`src/rtl/regbank_wr_arb.sv`:
```
// Write arbiter for a small register bank. Requesters are served round-robin, and a
// requester holding lock keeps the grant for up to LOCK_MAX consecutive writes.
module regbank_wr_arb #(
  parameter int unsigned WIDTH    = 8,
  parameter int unsigned NREG     = 4,
  parameter int unsigned NREQ     = 4,
  parameter int unsigned LOCK_MAX = 4
) (
  input  logic                    clk,
  input  logic                    reset_n,
  input  logic [NREQ-1:0]         req,
  input  logic [NREQ-1:0]         lock,
  input  logic [NREQ*$clog2(NREG)-1:0] wr_addr,
  input  logic [NREQ*WIDTH-1:0]   wr_data,
  output logic [NREQ-1:0]         gnt,
  output logic [NREG-1:0]         reg_ce,
  output logic [NREG*WIDTH-1:0]   reg_q,
  output logic                    busy
);

  localparam int unsigned AW = $clog2(NREG);
  localparam int unsigned PW = $clog2(NREQ);

  localparam logic [0:0] IDLE   = 1'b0;
  localparam logic [0:0] LOCKED = 1'b1;

  logic [0:0]       state_q, state_d;
  logic [PW-1:0]    ptr_q, ptr_d;
  logic [PW-1:0]    owner_q, owner_d;
  logic [3:0]       lock_cnt_q, lock_cnt_d;

  logic             gnt_any;
  logic [PW-1:0]    gnt_idx;
  logic [AW-1:0]    sel_addr;
  logic [WIDTH-1:0] sel_data;
  logic [WIDTH-1:0] bank_q [NREG];

  // NREQ need not be a power of two, so the wrap is explicit.
  function automatic logic [PW-1:0] wrap_inc(input logic [PW-1:0] i);
    if (32'(i) == NREQ - 1) begin
      return '0;
    end
    return i + PW'(1);
  endfunction

  // Winner selection: locked owner only, otherwise first request from ptr upward.
  always_comb begin
    int unsigned cand;
    cand    = 0;
    gnt_any = 1'b0;
    gnt_idx = '0;
    if (state_q == LOCKED) begin
      gnt_any = req[owner_q];
      gnt_idx = owner_q;
    end else begin
      for (int unsigned off = 0; off < NREQ; off++) begin
        cand = (32'(ptr_q) + off) % NREQ;
        if (!gnt_any && req[cand]) begin
          gnt_any = 1'b1;
          gnt_idx = PW'(cand);
        end
      end
    end
  end

  always_comb begin
    sel_addr = wr_addr[32'(gnt_idx) * AW +: AW];
    sel_data = wr_data[32'(gnt_idx) * WIDTH +: WIDTH];
    gnt      = '0;
    reg_ce   = '0;
    if (gnt_any) begin
      gnt[gnt_idx]     = 1'b1;
      reg_ce[sel_addr] = 1'b1;
    end
  end

  always_comb begin
    state_d    = state_q;
    ptr_d      = ptr_q;
    owner_d    = owner_q;
    lock_cnt_d = lock_cnt_q;
    case (state_q)
      IDLE: begin
        if (gnt_any) begin
          // With LOCK_MAX of 1 a lock can never extend past the first grant.
          if (lock[gnt_idx] && (LOCK_MAX > 1)) begin
            owner_d    = gnt_idx;
            lock_cnt_d = 4'd1;
            state_d    = LOCKED;
          end else begin
            ptr_d = wrap_inc(gnt_idx);
          end
        end
      end
      LOCKED: begin
        if (gnt_any) begin
          lock_cnt_d = lock_cnt_q + 4'd1;
          if (!lock[owner_q] || (32'(lock_cnt_q) + 1 == LOCK_MAX)) begin
            state_d = IDLE;
            ptr_d   = wrap_inc(owner_q);
          end
        end else begin
          state_d = IDLE;
          ptr_d   = wrap_inc(owner_q);
        end
      end
      default: state_d = IDLE;
    endcase
  end

  always_ff @(posedge clk or negedge reset_n) begin
    if (!reset_n) begin
      state_q    <= IDLE;
      ptr_q      <= '0;
      owner_q    <= '0;
      lock_cnt_q <= '0;
    end else begin
      state_q    <= state_d;
      ptr_q      <= ptr_d;
      owner_q    <= owner_d;
      lock_cnt_q <= lock_cnt_d;
    end
  end

  always_ff @(posedge clk or negedge reset_n) begin
    if (!reset_n) begin
      for (int k = 0; k < NREG; k++) begin
        bank_q[k] <= '0;
      end
    end else begin
      for (int k = 0; k < NREG; k++) begin
        if (reg_ce[k]) begin
          bank_q[k] <= sel_data;
        end
      end
    end
  end

  for (genvar k = 0; k < NREG; k++) begin : g_reg_q
    assign reg_q[k*WIDTH +: WIDTH] = bank_q[k];
  end

  assign busy = (state_q == LOCKED);

  a_gnt_onehot0 : assert property (@(posedge clk) disable iff (!reset_n) $onehot0(gnt));
  a_ce_onehot0  : assert property (@(posedge clk) disable iff (!reset_n) $onehot0(reg_ce));
  a_ce_iff_gnt  : assert property (@(posedge clk) disable iff (!reset_n)
                                   (|gnt) == (|reg_ce));

endmodule
```
`config.mk`:
```
export PLATFORM = asap7
export DESIGN_NAME = regbank_wr_arb
export DESIGN_NICKNAME = d
export VERILOG_FILES = /design/src/rtl/regbank_wr_arb.sv
export SDC_FILE = /design/constraint.sdc
export NUM_CORES = 1
export LEC_CHECK = 0
export ABC_AREA = 0
export BUFFER_PORTS_ARGS = -buffer_cell BUFx2_ASAP7_75t_R
export CORE_ASPECT_RATIO = 1.25
export CORE_MARGIN = 1.5
export CORE_UTILIZATION = 40
export CORNER = BC
export CTS_CLUSTER_SIZE = 30
export DETAILED_ROUTE_END_ITERATION = 7
export PLACE_DENSITY = 0.76
export SLEW_MARGIN = 20
export SYNTH_ARGS = -nofsm -noshare
export SYNTH_HDL_FRONTEND = slang
export SYNTH_SLANG_ARGS = --single-unit
export TNS_END_PERCENT = 20
```
`constraint.sdc`:
```
# times in ps, capacitances in fF
create_clock -name clk -period 486 [get_ports clk]
set_input_delay 97.2 -clock clk [delete_from_list [all_inputs] [get_ports clk]]
set_output_delay 97.2 -clock clk [all_outputs]
set_load 2 [all_outputs]
```
# Word-level counts from Yosys, hierarchy flattened
# Index checks and enable logic that the tools add are counted.
[word_totals]
out_inout_bits = 41
register_bits = 41
[classes]
addsub = 7
shifts = 2
n_mux = 62
reduce_logical = 13
eq_ne = 8
n_bitwise = 1
magnitude_cmp = 9
[ops]
columns = ["cell", "count"]
rows = [
  ["$shiftx A32 B6 Y8", 1],
  ["$mux W1", 31],
  ["$mux W2", 14],
  ["$lt A2 B3 Y1 const B", 7],
  ["$mux W4", 5],
  ["$bmux W1 S2", 7],
  ["$reduce_and A3 Y1", 3],
  ["$pmux W4 S2", 1],
  ["$shiftx A8 B4 Y2", 1],
  ["$add A2 B1 Y2 const B", 3],
  ["$ne A2 B2 Y1 const B", 3],
  ["$add A4 B1 Y5 const B", 1],
  ["$eq A5 B3 Y1 const B", 1],
  ["$logic_and A1 B1 Y1", 5],
  ["$add A2 B2 Y2 const B", 2],
  ["$add A4 B1 Y4 const B", 1],
  ["$demux W1 S2", 2],
  ["$eq A2 B2 Y1 const B", 2],
  ["$ge A2 B1 Y1 const B", 2],
  ["$logic_not A1 Y1", 4],
  ["$pmux W2 S2", 1],
  ["$ne A3 B2 Y1 const B", 1],
  ["$ne A2 B1 Y1 const B", 1],
  ["$pmux W1 S2", 1],
  ["2 further kinds", 2],
]

# Logic depth before layout (Yosys ltp)
# Gate-level depths: netlist of run 1.
[logic_depth]
depth_word = 25
ltp_mapped = 11
mapped_depth_nobuf = 8

# Least setup slack after synthesis of run 1
# Ideal clock, no wire load.
[synth_timing]
path_kind = "input -> output"
start = "in req[2]"
end = "out reg_ce[0]"
arrival_ps = 287.3
path_stages = 9
slack_ps = 101.5
cell_sequence = "BUFx6f AO32x1 OA21x2 OR4x2 BUFx6f AOI21x1 AOI22x1 BUFx6f NOR2x2"
[synth_between]
elab_chain_len = 22
elab_cells_between_ends = 36
classes_between = "order compare: 2; shift: 1; mux: 26; reduce/logical: 7"
[synth_rtl]
columns = ["item", "line", "source"]
rows = [
  ["from (decl)", "11", "input logic [NREQ-1:0] req,"],
  ["$bmux W1 S2", "58", "if (!gnt_any && req[cand]) begin"],
  ["$mux W1 (implied by the code)", "58", ""],
  ["$mux W1", "58", ""],
  ["$mux W1", "52", "if (state_q == LOCKED) begin"],
  ["$logic_not A1 Y1", "58", ""],
  ["$logic_and A1 B1 Y1", "58", ""],
  ["$mux W1", "58", ""],
  ["$mux W1", "52", ""],
  ["[... 6 more ...]", "--", ""],
  ["$mux W2", "58", ""],
  ["$mux W2", "52", ""],
  ["$shiftx A8 B4 Y2", "67", "sel_addr = wr_addr[32'(gnt_idx) * AW +: AW];"],
  ["$lt A2 B3 Y1 (implied by the code) or $ge A2 B1 Y1 (tied branches)", "73", "reg_ce[sel_addr] = 1'b1;"],
  ["$logic_and A1 B1 Y1 (implied by the code)", "73", ""],
  ["$mux W1 (implied by the code)", "73", ""],
  ["$demux W1 S2", "73", ""],
  ["$mux W4 *", "71", "if (gnt_any) begin"],
  ["to (decl)", "16", "output logic [NREG-1:0] reg_ce,"],
]
# Mark *: on every way between the ends. The rest lies on a longest branch, timed or not. The select of a mux whose other input is x is not followed.

# Worst setup path in the final report of run 1
[layout_timing]
start = "in req[0]"
end = "out reg_ce[1]"
# Same word-level chain as after synthesis.

==> impl_metrics.toml, run 1 <==
[global_route]
use_m4 = 0.0268
grtUsagem2 = 0.154
gr-total-overflow = 0
grt_max_degree = 42
grt_usage = 0.0704
grt_pass1_vias = 3206
grt_pass1_wl_um = 1630
gr-max-usage-layer = "M2"
grt_use_m3 = 0.138

[die]
initial_utilization = 0.411
die_h_um = 14.4
ioPinCount = 91
fp-row-count = 41
dieArea_um2 = 173
die_width_um = 12.1
core_region_area_um2 = 100

[synth]
synth_ff_type = "DFFASRHQNx1"
synth_top_cell_area_share = 0.377
synthArstFlopShare = 1.00
synth_cells = 310
ys_top_cells_by_area = "DFFASRHQNx1, OAI21x1, OR3x1"
yosysMostFrequentCell = "OAI21x1"
yosys_warnings = 1
synth_common_cells = "OAI21x1, DFFASRHQNx1, INVx1, OR3x1, AND4x1"
synth_seq_cells = 41
synth_top_cell_by_area = "DFFASRHQNx1"
ys_seq_area_frac = 0.377
synth_cell_types = 34
syn_area_um2 = 41.3
synth.avg_cell_area_um2 = 0.133

[job]
max_cap_violations = 0

[placed_design]
place_hpwl_um = 841
port_buffers = 90
placed_area_um2 = 50.7
place.gp.congestion = 0.599
dpl.cell_count = 508

[detailed_routing]
drt-initial-drc-count = 96
antenna_left = 0
firstDrtPassIters = 4
via_per_inst = 6.71
vias = 3464
drc = 0
wl_per_cell_um = 2.00
finalWirelength_um = 1030

[sta]
finalHoldViolCount = 0
rsz0062_at_grt = "no"
max_slew_margin = 0.554
fin_setup_tns_ps = 0
max_freq_mhz = 2260
fin_crit_sh = 0.910
tightest_slew_ps = 143
skew_ps = 2.79
setup-violations-final = 0
period_needed_ps = 442
slew_violations = 0

[cts]
cts-root-buf = "BUFx4"
h-tree-depth = 2
clock_latency_ps = 43
path_clk_slew_ps = 18
cts_resized = 0
clock_path_buffers = 2
cts_setup_buffers = 0
cts_tree = "built"
cts_buffers = 5
cts-hold-fix-buffers = 0
clock_sinks = 41

[setup_path]
crit_path_end_kind = "output pin"
critPathLaunchType = "primary input"
required_ps = 389
path_class = "in -> out"
path_max_fanout = 14
arrival_ps = 345

[run_status]
status = "completed"

[finish]
fin_nets = 483
area.growth.synth_to_final_pct = 25.4
diodes = 0
num-fill-cells = 559
drive_above_1_share = 0.332
final_cells = 516
final_cell_area_um2 = 51.8
utilization = 0.515

[min_path]
hold_path.class = "reg -> reg"
[routing by layer]
layer,share of wire,vias up,wire [um]
M1,-,1304,-
M2,0.33,1843,343
M3,0.48,271,493
M4,0.13,46,136
M5,0.056,0,58
M6,0,0,0
M7,0,-,0
[flip-flops by register name (all words and copies together), names as in the netlist]
signal      flops
busy            1
lock_cnt_q      4
owner_q         2
ptr_q           2
reg_q          32
[layout by cell type, fill, tap and decap left out, types with 10 or more instances in the layout]
cell         synthesis  layout
BUFx2               12      90
OAI21x1             43      43
DFFASRHQNx1         41      41
TIEHIx1              1      41
INVx1               40      40
OR3x1               33      33
AND4x1              25      25
AO21x1              19      19
NAND2x1             11      11
AO221x1             10      10
[worst max-delay path, cell delays in order]
cell     delay [ps]
BUFx2            13
INVx1            13
AO32x1           24
OA21x2           17
OR4x2            45
AND4x1           28
AOI22x1          42
NOR2x2           33
BUFx2            26
[path summary, 6_finish.rpt]
| check | start | to | slack [ps] | cells past startpoint |
|---|---|---|---|---|
| max | req[0] | reg_ce[1] | 44 | 9 |
| min | reg_q[21] | reg_q[21] | 38 | 1 |
| max reg2reg | ptr_q[0] | lock_cnt_q[0] | 180 | 9 |
| min reg2reg | reg_q[21] | reg_q[21] | 38 | 1 |
| max in group asynchronous | reset_n | lock_cnt_q[0] | 378 | 1 |
| min in group asynchronous | reset_n | reg_q[19] | 75 | 1 |
[cells by family (layout without fill, tap and decap cells)]
family,Yosys count,count (layout),synth area share
buffers and inverters,65,149,0.0943
flip-flops,41,41,0.377
AO/OA/AOI/OAI,98,98,0.275
AND/OR/NAND/NOR,101,101,0.238
XOR/XNOR,4,4,0.0155
other,1,41,0.00106
[stage by stage]
stage / setup slack, ps / hold WS (ps)
2_1_floorplan: 102 / 36.9
3_3_place_gp: 51.5 / 38.1
3_5_place_dp: 45.7 / 38.1
4_1_cts: 46.1 / 38.2
5_1_grt: 33.7 / 38.7
6_report: 43.8 / 37.9
[final cells by class]
class                           count  area [um^2]  area share
Clock buffer                        7        0.977      0.0189
Clock inverter                      1       0.0875     0.00169
Inverter                           44         2.00      0.0386
Multi-Input combinational cell    203         21.8       0.421
Sequential cell                    41         15.5       0.300
Tap cell                           82         2.39      0.0462
Tie cell                           41         1.79      0.0346
Timing Repair Buffer               97         7.17       0.139
Power of run 1 is not shown: default switching activity piles up to over one toggle a cycle in this logic, so the estimate is an artifact.
==> run 2: changes to the inputs <==
==> constraint.sdc (replaced) <==
# times in ps, capacitances in fF
create_clock -name clk -period 570 [get_ports clk]
set_input_delay 114 -clock clk [delete_from_list [all_inputs] [get_ports clk]]
set_output_delay 114 -clock clk [all_outputs]
set_load 2 [all_outputs]
==> run 2 against run 1 <==
Effect of this change:
- clock skew barely moved
- worst setup slack improved by 10 ps
- die area unchanged
- critical path depth unchanged
- design area down 1.4%
- count of clock-buffer cells in the layout down 2
- via count down 2.5%
- register-to-register slack better by 44 ps
- first-iteration DRC count is 31% higher
- sequential cell count did not move
- utilization decreased by 0.74 points
- cell count down 0.97%
==> impl_metrics.toml, run 2 (synthesis results as in run 1) <==
[global_route]
grtUsagem2 = 0.158
grt_usage = 0.0704
use_m4 = 0.0293
gr-max-usage-layer = "M2"
grt_max_degree = 42
grt_use_m3 = 0.135
gr-total-overflow = 0
grt_pass1_vias = 3059
grt_pass1_wl_um = 1610

[sta]
setup-violations-final = 0
fin_setup_tns_ps = 0
fin_crit_sh = 0.905
period_needed_ps = 516
tightest_slew_ps = 137
max_freq_mhz = 1940
rsz0062_at_grt = "no"
finalHoldViolCount = 0
skew_ps = 2.80
max_slew_margin = 0.571
slew_violations = 0

[die]
die_h_um = 14.4
fp-row-count = 41
initial_utilization = 0.411
dieArea_um2 = 173
ioPinCount = 91
core_region_area_um2 = 100
die_width_um = 12.1

[finish]
drive_above_1_share = 0.324
largest_reg_flops = 32
final_common_cell = "BUFx2"
fin_nets = 478
diodes = 0
final_cell_mix = "BUFx2, OAI21x1, DFFASRHQNx1, TIEHIx1, INVx1"
area.growth.synth_to_final_pct = 23.6

[detailed_routing]
drt-initial-drc-count = 126
wl_per_cell_um = 1.99
firstDrtPassIters = 4
antenna_left = 0
vias = 3379
finalWirelength_um = 1020
via_per_inst = 6.61
drc = 0

[job]
max_cap_violations = 0

[placed_design]
port_buffers = 90
place.gp.congestion = 0.591
place_hpwl_um = 825

[cts]
cts-root-buf = "BUFx4"
cts_tree = "built"
cts_resized = 0
cts_buffers = 5
clock_latency_ps = 43
h-tree-depth = 2
clock_path_buffers = 2
clock_sinks = 41
path_clk_slew_ps = 19
cts-hold-fix-buffers = 0
cts_setup_buffers = 0

[min_path]
hold_path.class = "reg -> reg"
hold_depth = 1
hold-path-endpoint = "reg_q[13]"
hold_start = "reg_q[13]"

[run_status]
status = "completed"

[setup_path]
path_max_fanout = 27
cpPeakStageDelay_ps = 51
reg2reg_depth = 8
r2r-end = "reg_q[24]"
worstPathCellList = "BUFx2 -> INVx1 -> AO21x1 -> AO221x2 -> NAND3x2 -> AO221x1 -> OAI21x1 -> NOR2x2 -> BUFx2"
critical_path.slowest_cell = "NAND3x2"
r2r_start = "busy"
path_class = "in -> out"
arrival_ps = 402
cpMostUsedCell = "BUFx2"
rrSetupSlack_ps = 224
critPathLaunchType = "primary input"
required_ps = 456
crit_path_end_kind = "output pin"
==> run 2: cell count changes in the layout (fill, tap and decap cells not counted) <==
cell | previous run | this run
INVx5 | 0 | 1
INVx4 | 1 | 0
INVx3 | 1 | 3
BUFx3 | 7 | 2
BUFx12 | 2 | 0
==> run 2: worst max-delay path by stage <==
stage / start / end / depth (start not counted)
finish: req[1] / reg_ce[3] / 9
global route: req[1] / reg_ce[3] / 9
CTS: req[1] / reg_ce[3] / 9
detailed placement: req[1] / reg_ce[3] / 9
global placement: req[1] / reg_ce[3] / 9
floorplan: req[2] / reg_ce[0] / 9
==> run 2: metrics by stage <==
stage	instances	utilization	hold WS, ps	setup WS, ps	area, um^2
6_report	511	0.508	38.1	54.3	51.0
5_1_grt	511	0.508	38.4	44.8	51.0
4_1_cts	511	0.508	38.3	58.9	51.0
3_5_place_dp	503	0.500	38.2	58.7	50.3
3_3_place_gp	503	0.500	38.0	66.1	50.3
2_1_floorplan	350	-	36.9	152	43.0
==> run 2: area by class of cell <==
| class | instances | area (um^2) |
|---|---|---|
| multi-input combinational | 203 | 21.8 |
| clock buffer | 5 | 0.510 |
| clock inverter | 3 | 0.248 |
| fill | 562 | 49.4 |
| tap | 82 | 2.39 |
| inverter | 44 | 2.00 |
| timing repair buffer | 92 | 6.74 |
| tie | 41 | 1.79 |
| sequential | 41 | 15.5 |
==> run 2: worst max-delay path: cells and delay by family <==
family	cells	cell delay [ps]
and+or+nand+nor	2	83
buffers and inverters	3	51
AOI/OAI and AO/OA	4	142
==> run 2: routing by layer <==
layer / share of wire / up-vias / wire length [um]
M7: 0 / - / 0
M6: 0 / 0 / 0
M5: 0.044 / 0 / 45
M4: 0.13 / 49 / 132
M3: 0.48 / 253 / 492
M2: 0.34 / 1783 / 349
M1: - / 1294 / -
Power of run 2 is left out for the same reason.
==> run 3: changes to the inputs <==
--- a/config.mk
+++ b/config.mk
@@ -7,7 +7,7 @@
 export LEC_CHECK = 0
 export ABC_AREA = 0
 export BUFFER_PORTS_ARGS = -buffer_cell BUFx2_ASAP7_75t_R
-export CORE_ASPECT_RATIO = 1.25
+export CORE_ASPECT_RATIO = 0.5
 export CORE_MARGIN = 1.5
 export CORE_UTILIZATION = 40
 export CORNER = BC
==> constraint.sdc (replaced) <==
# times in ps, capacitances in fF
create_clock -name clk -period 640 [get_ports clk]
set_input_delay 128 -clock clk [delete_from_list [all_inputs] [get_ports clk]]
set_output_delay 128 -clock clk [all_outputs]
set_load 2 [all_outputs]
==> run 3 against run 2 <==
Effect of this change:
- critical path depth unchanged
- wire length decreased by 3.5%
- clock skew fell by 0.45 ps
- sequential cell count did not move
- first-iteration DRC count is 25% lower
- global-route usage fell by 0.39 points
- hold slack got worse by 0.11 ps
- count of clock-buffer cells in the layout stayed put
- utilization is 0.97 points lower
- worst setup slack better by 40 ps
- design area down 1.9%
- die area grew 1.9%
- largest cell class unchanged
- highest routed layer unchanged
==> impl_metrics.toml, run 3 (synthesis results as in run 1) <==
[cts]
cts-root-buf = "BUFx4"
clock_latency_ps = 43
clock_path_buffers = 2
cts_setup_buffers = 0
cts_buffers = 5
clock_sinks = 41
cts_resized = 0
h-tree-depth = 2
cts_tree = "built"
cts-hold-fix-buffers = 0
path_clk_slew_ps = 20

[global_route]
grt_usage = 0.0666
grt_max_degree = 42
grt_pass1_vias = 3122
gr-total-overflow = 0
grt_pass1_wl_um = 1500

[sta]
fin_ws_ps = 93.9
slew_violations = 0
fin_crit_sh = 0.853
tightest_slew_ps = 135
period_needed_ps = 546
max_slew_margin = 0.577
fin_setup_tns_ps = 0
setup-violations-final = 0
max_freq_mhz = 1830
rsz0062_at_grt = "no"
skew_ps = 2.35
finalHoldViolCount = 0

[placed_design]
post-place-ws_ps = 99.9
port_buffers = 90
place_hpwl_um = 775
place.gp.congestion = 0.514

[min_path]
hold_depth = 1
hold_path.class = "reg -> reg"
hold-path-endpoint = "reg_q[22]"
hold_start = "reg_q[22]"

[finish]
final_common_cell = "BUFx2"
final_cell_mix = "BUFx2, OAI21x1, DFFASRHQNx1, TIEHIx1, INVx1"
largest_reg_flops = 32
num-fill-cells = 564
fin_nets = 477
diodes = 0
drive_above_1_share = 0.322
area.growth.synth_to_final_pct = 21.3

[setup_path]
path_class = "in -> out"
rrSetupSlack_ps = 279
critPathLaunchType = "primary input"
worstPathCellList = "BUFx2 -> INVx1 -> AO21x1 -> AO221x2 -> NAND3x2 -> AO221x1 -> OAI21x1 -> NOR2x2 -> BUFx2"
crit_family = "compound AO/OA/AOI/OAI gates"
cpMostUsedCell = "BUFx2"
r2r-end = "reg_q[5]"
r2r_start = "busy"
reg2reg_depth = 7
crit_buf_inv = 3
crit_path_end_kind = "output pin"
required_ps = 512
path_max_fanout = 27
critical_path.slowest_cell = "NAND3x2"
arrival_ps = 418
cpPeakStageDelay_ps = 52
path_depth = 9

[die]
die_h_um = 10.2
dieArea_um2 = 177
ioPinCount = 91
core_region_area_um2 = 100
initial_utilization = 0.411
fp-row-count = 26
die_width_um = 17.4

[run_status]
status = "completed"

[detailed_routing]
via_per_inst = 7.10
drt-initial-drc-count = 94
firstDrtPassIters = 4
top_layer_used = "M5"
wl_per_cell_um = 2.05
route.m3.wl_um = 488
vias = 3406
finalWirelength_um = 983
drc = 0
antenna_left = 0
m4_length_um = 72
wirelength_m2_um = 340

[job]
max_cap_violations = 0
-- run 3: cell count changes in the layout (fill, tap and decap cells not counted), sizes merged --
cell  change
BUF       -1
-- run 3: layer usage --
| metal | vias to the layer above | GRT usage |
|---|---|---|
| M1 | 1292 | - |
| M2 | 1806 | 0.140 |
| M5 | 0 | 0.0342 |
| M7 | - | 0 |
| M3 | 220 | 0.136 |
| M6 | 0 | 0 |
| M4 | 88 | 0.0139 |
-- run 3: worst max path at each step --
stage / to / slack, ps / startpoint
after floorplan: reg_ce[0] / 194 / req[2]
after global placement: reg_ce[1] / 102 / req[1]
after detailed placement: reg_ce[1] / 100 / req[1]
after CTS: reg_ce[1] / 100 / req[1]
after global routing: reg_ce[0] / 83 / req[1]
final: reg_ce[3] / 94 / req[1]
-- run 3: final cells by class --
type / count / area (um^2) / area share
Multi-Input combinational cell: 203 / 21.8 / 0.435
Sequential cell: 41 / 15.5 / 0.311
Timing Repair Buffer: 91 / 6.65 / 0.133
Inverter: 44 / 2.00 / 0.0399
Tie cell: 41 / 1.79 / 0.0358
Tap cell: 52 / 1.52 / 0.0303
Clock buffer: 5 / 0.510 / 0.0102
Clock inverter: 3 / 0.248 / 0.00495
-- run 3: metrics by stage --
stage          hold WS (ps)  instance area, um^2  std cells   util
3_5_place_dp           38.0                 49.3        472  0.491
2_1_floorplan          36.9                 43.0        350      -
3_3_place_gp           37.8                 49.3        472  0.491
5_1_grt                39.4                 50.1        480  0.498
6_report               38.0                 50.1        480  0.498
4_1_cts                38.1                 50.1        480  0.498
-- run 3: worst reg2reg max path, delay by kind of cell (launching register included) --
kind / cells / stage delay (ps)
AND/OR/NAND/NOR: 3 / 135
AO/OA/AOI/OAI: 3 / 94
flip-flops: 1 / 84
buffers and inverters: 1 / 35
Power of run 3 is left out for the same reason.
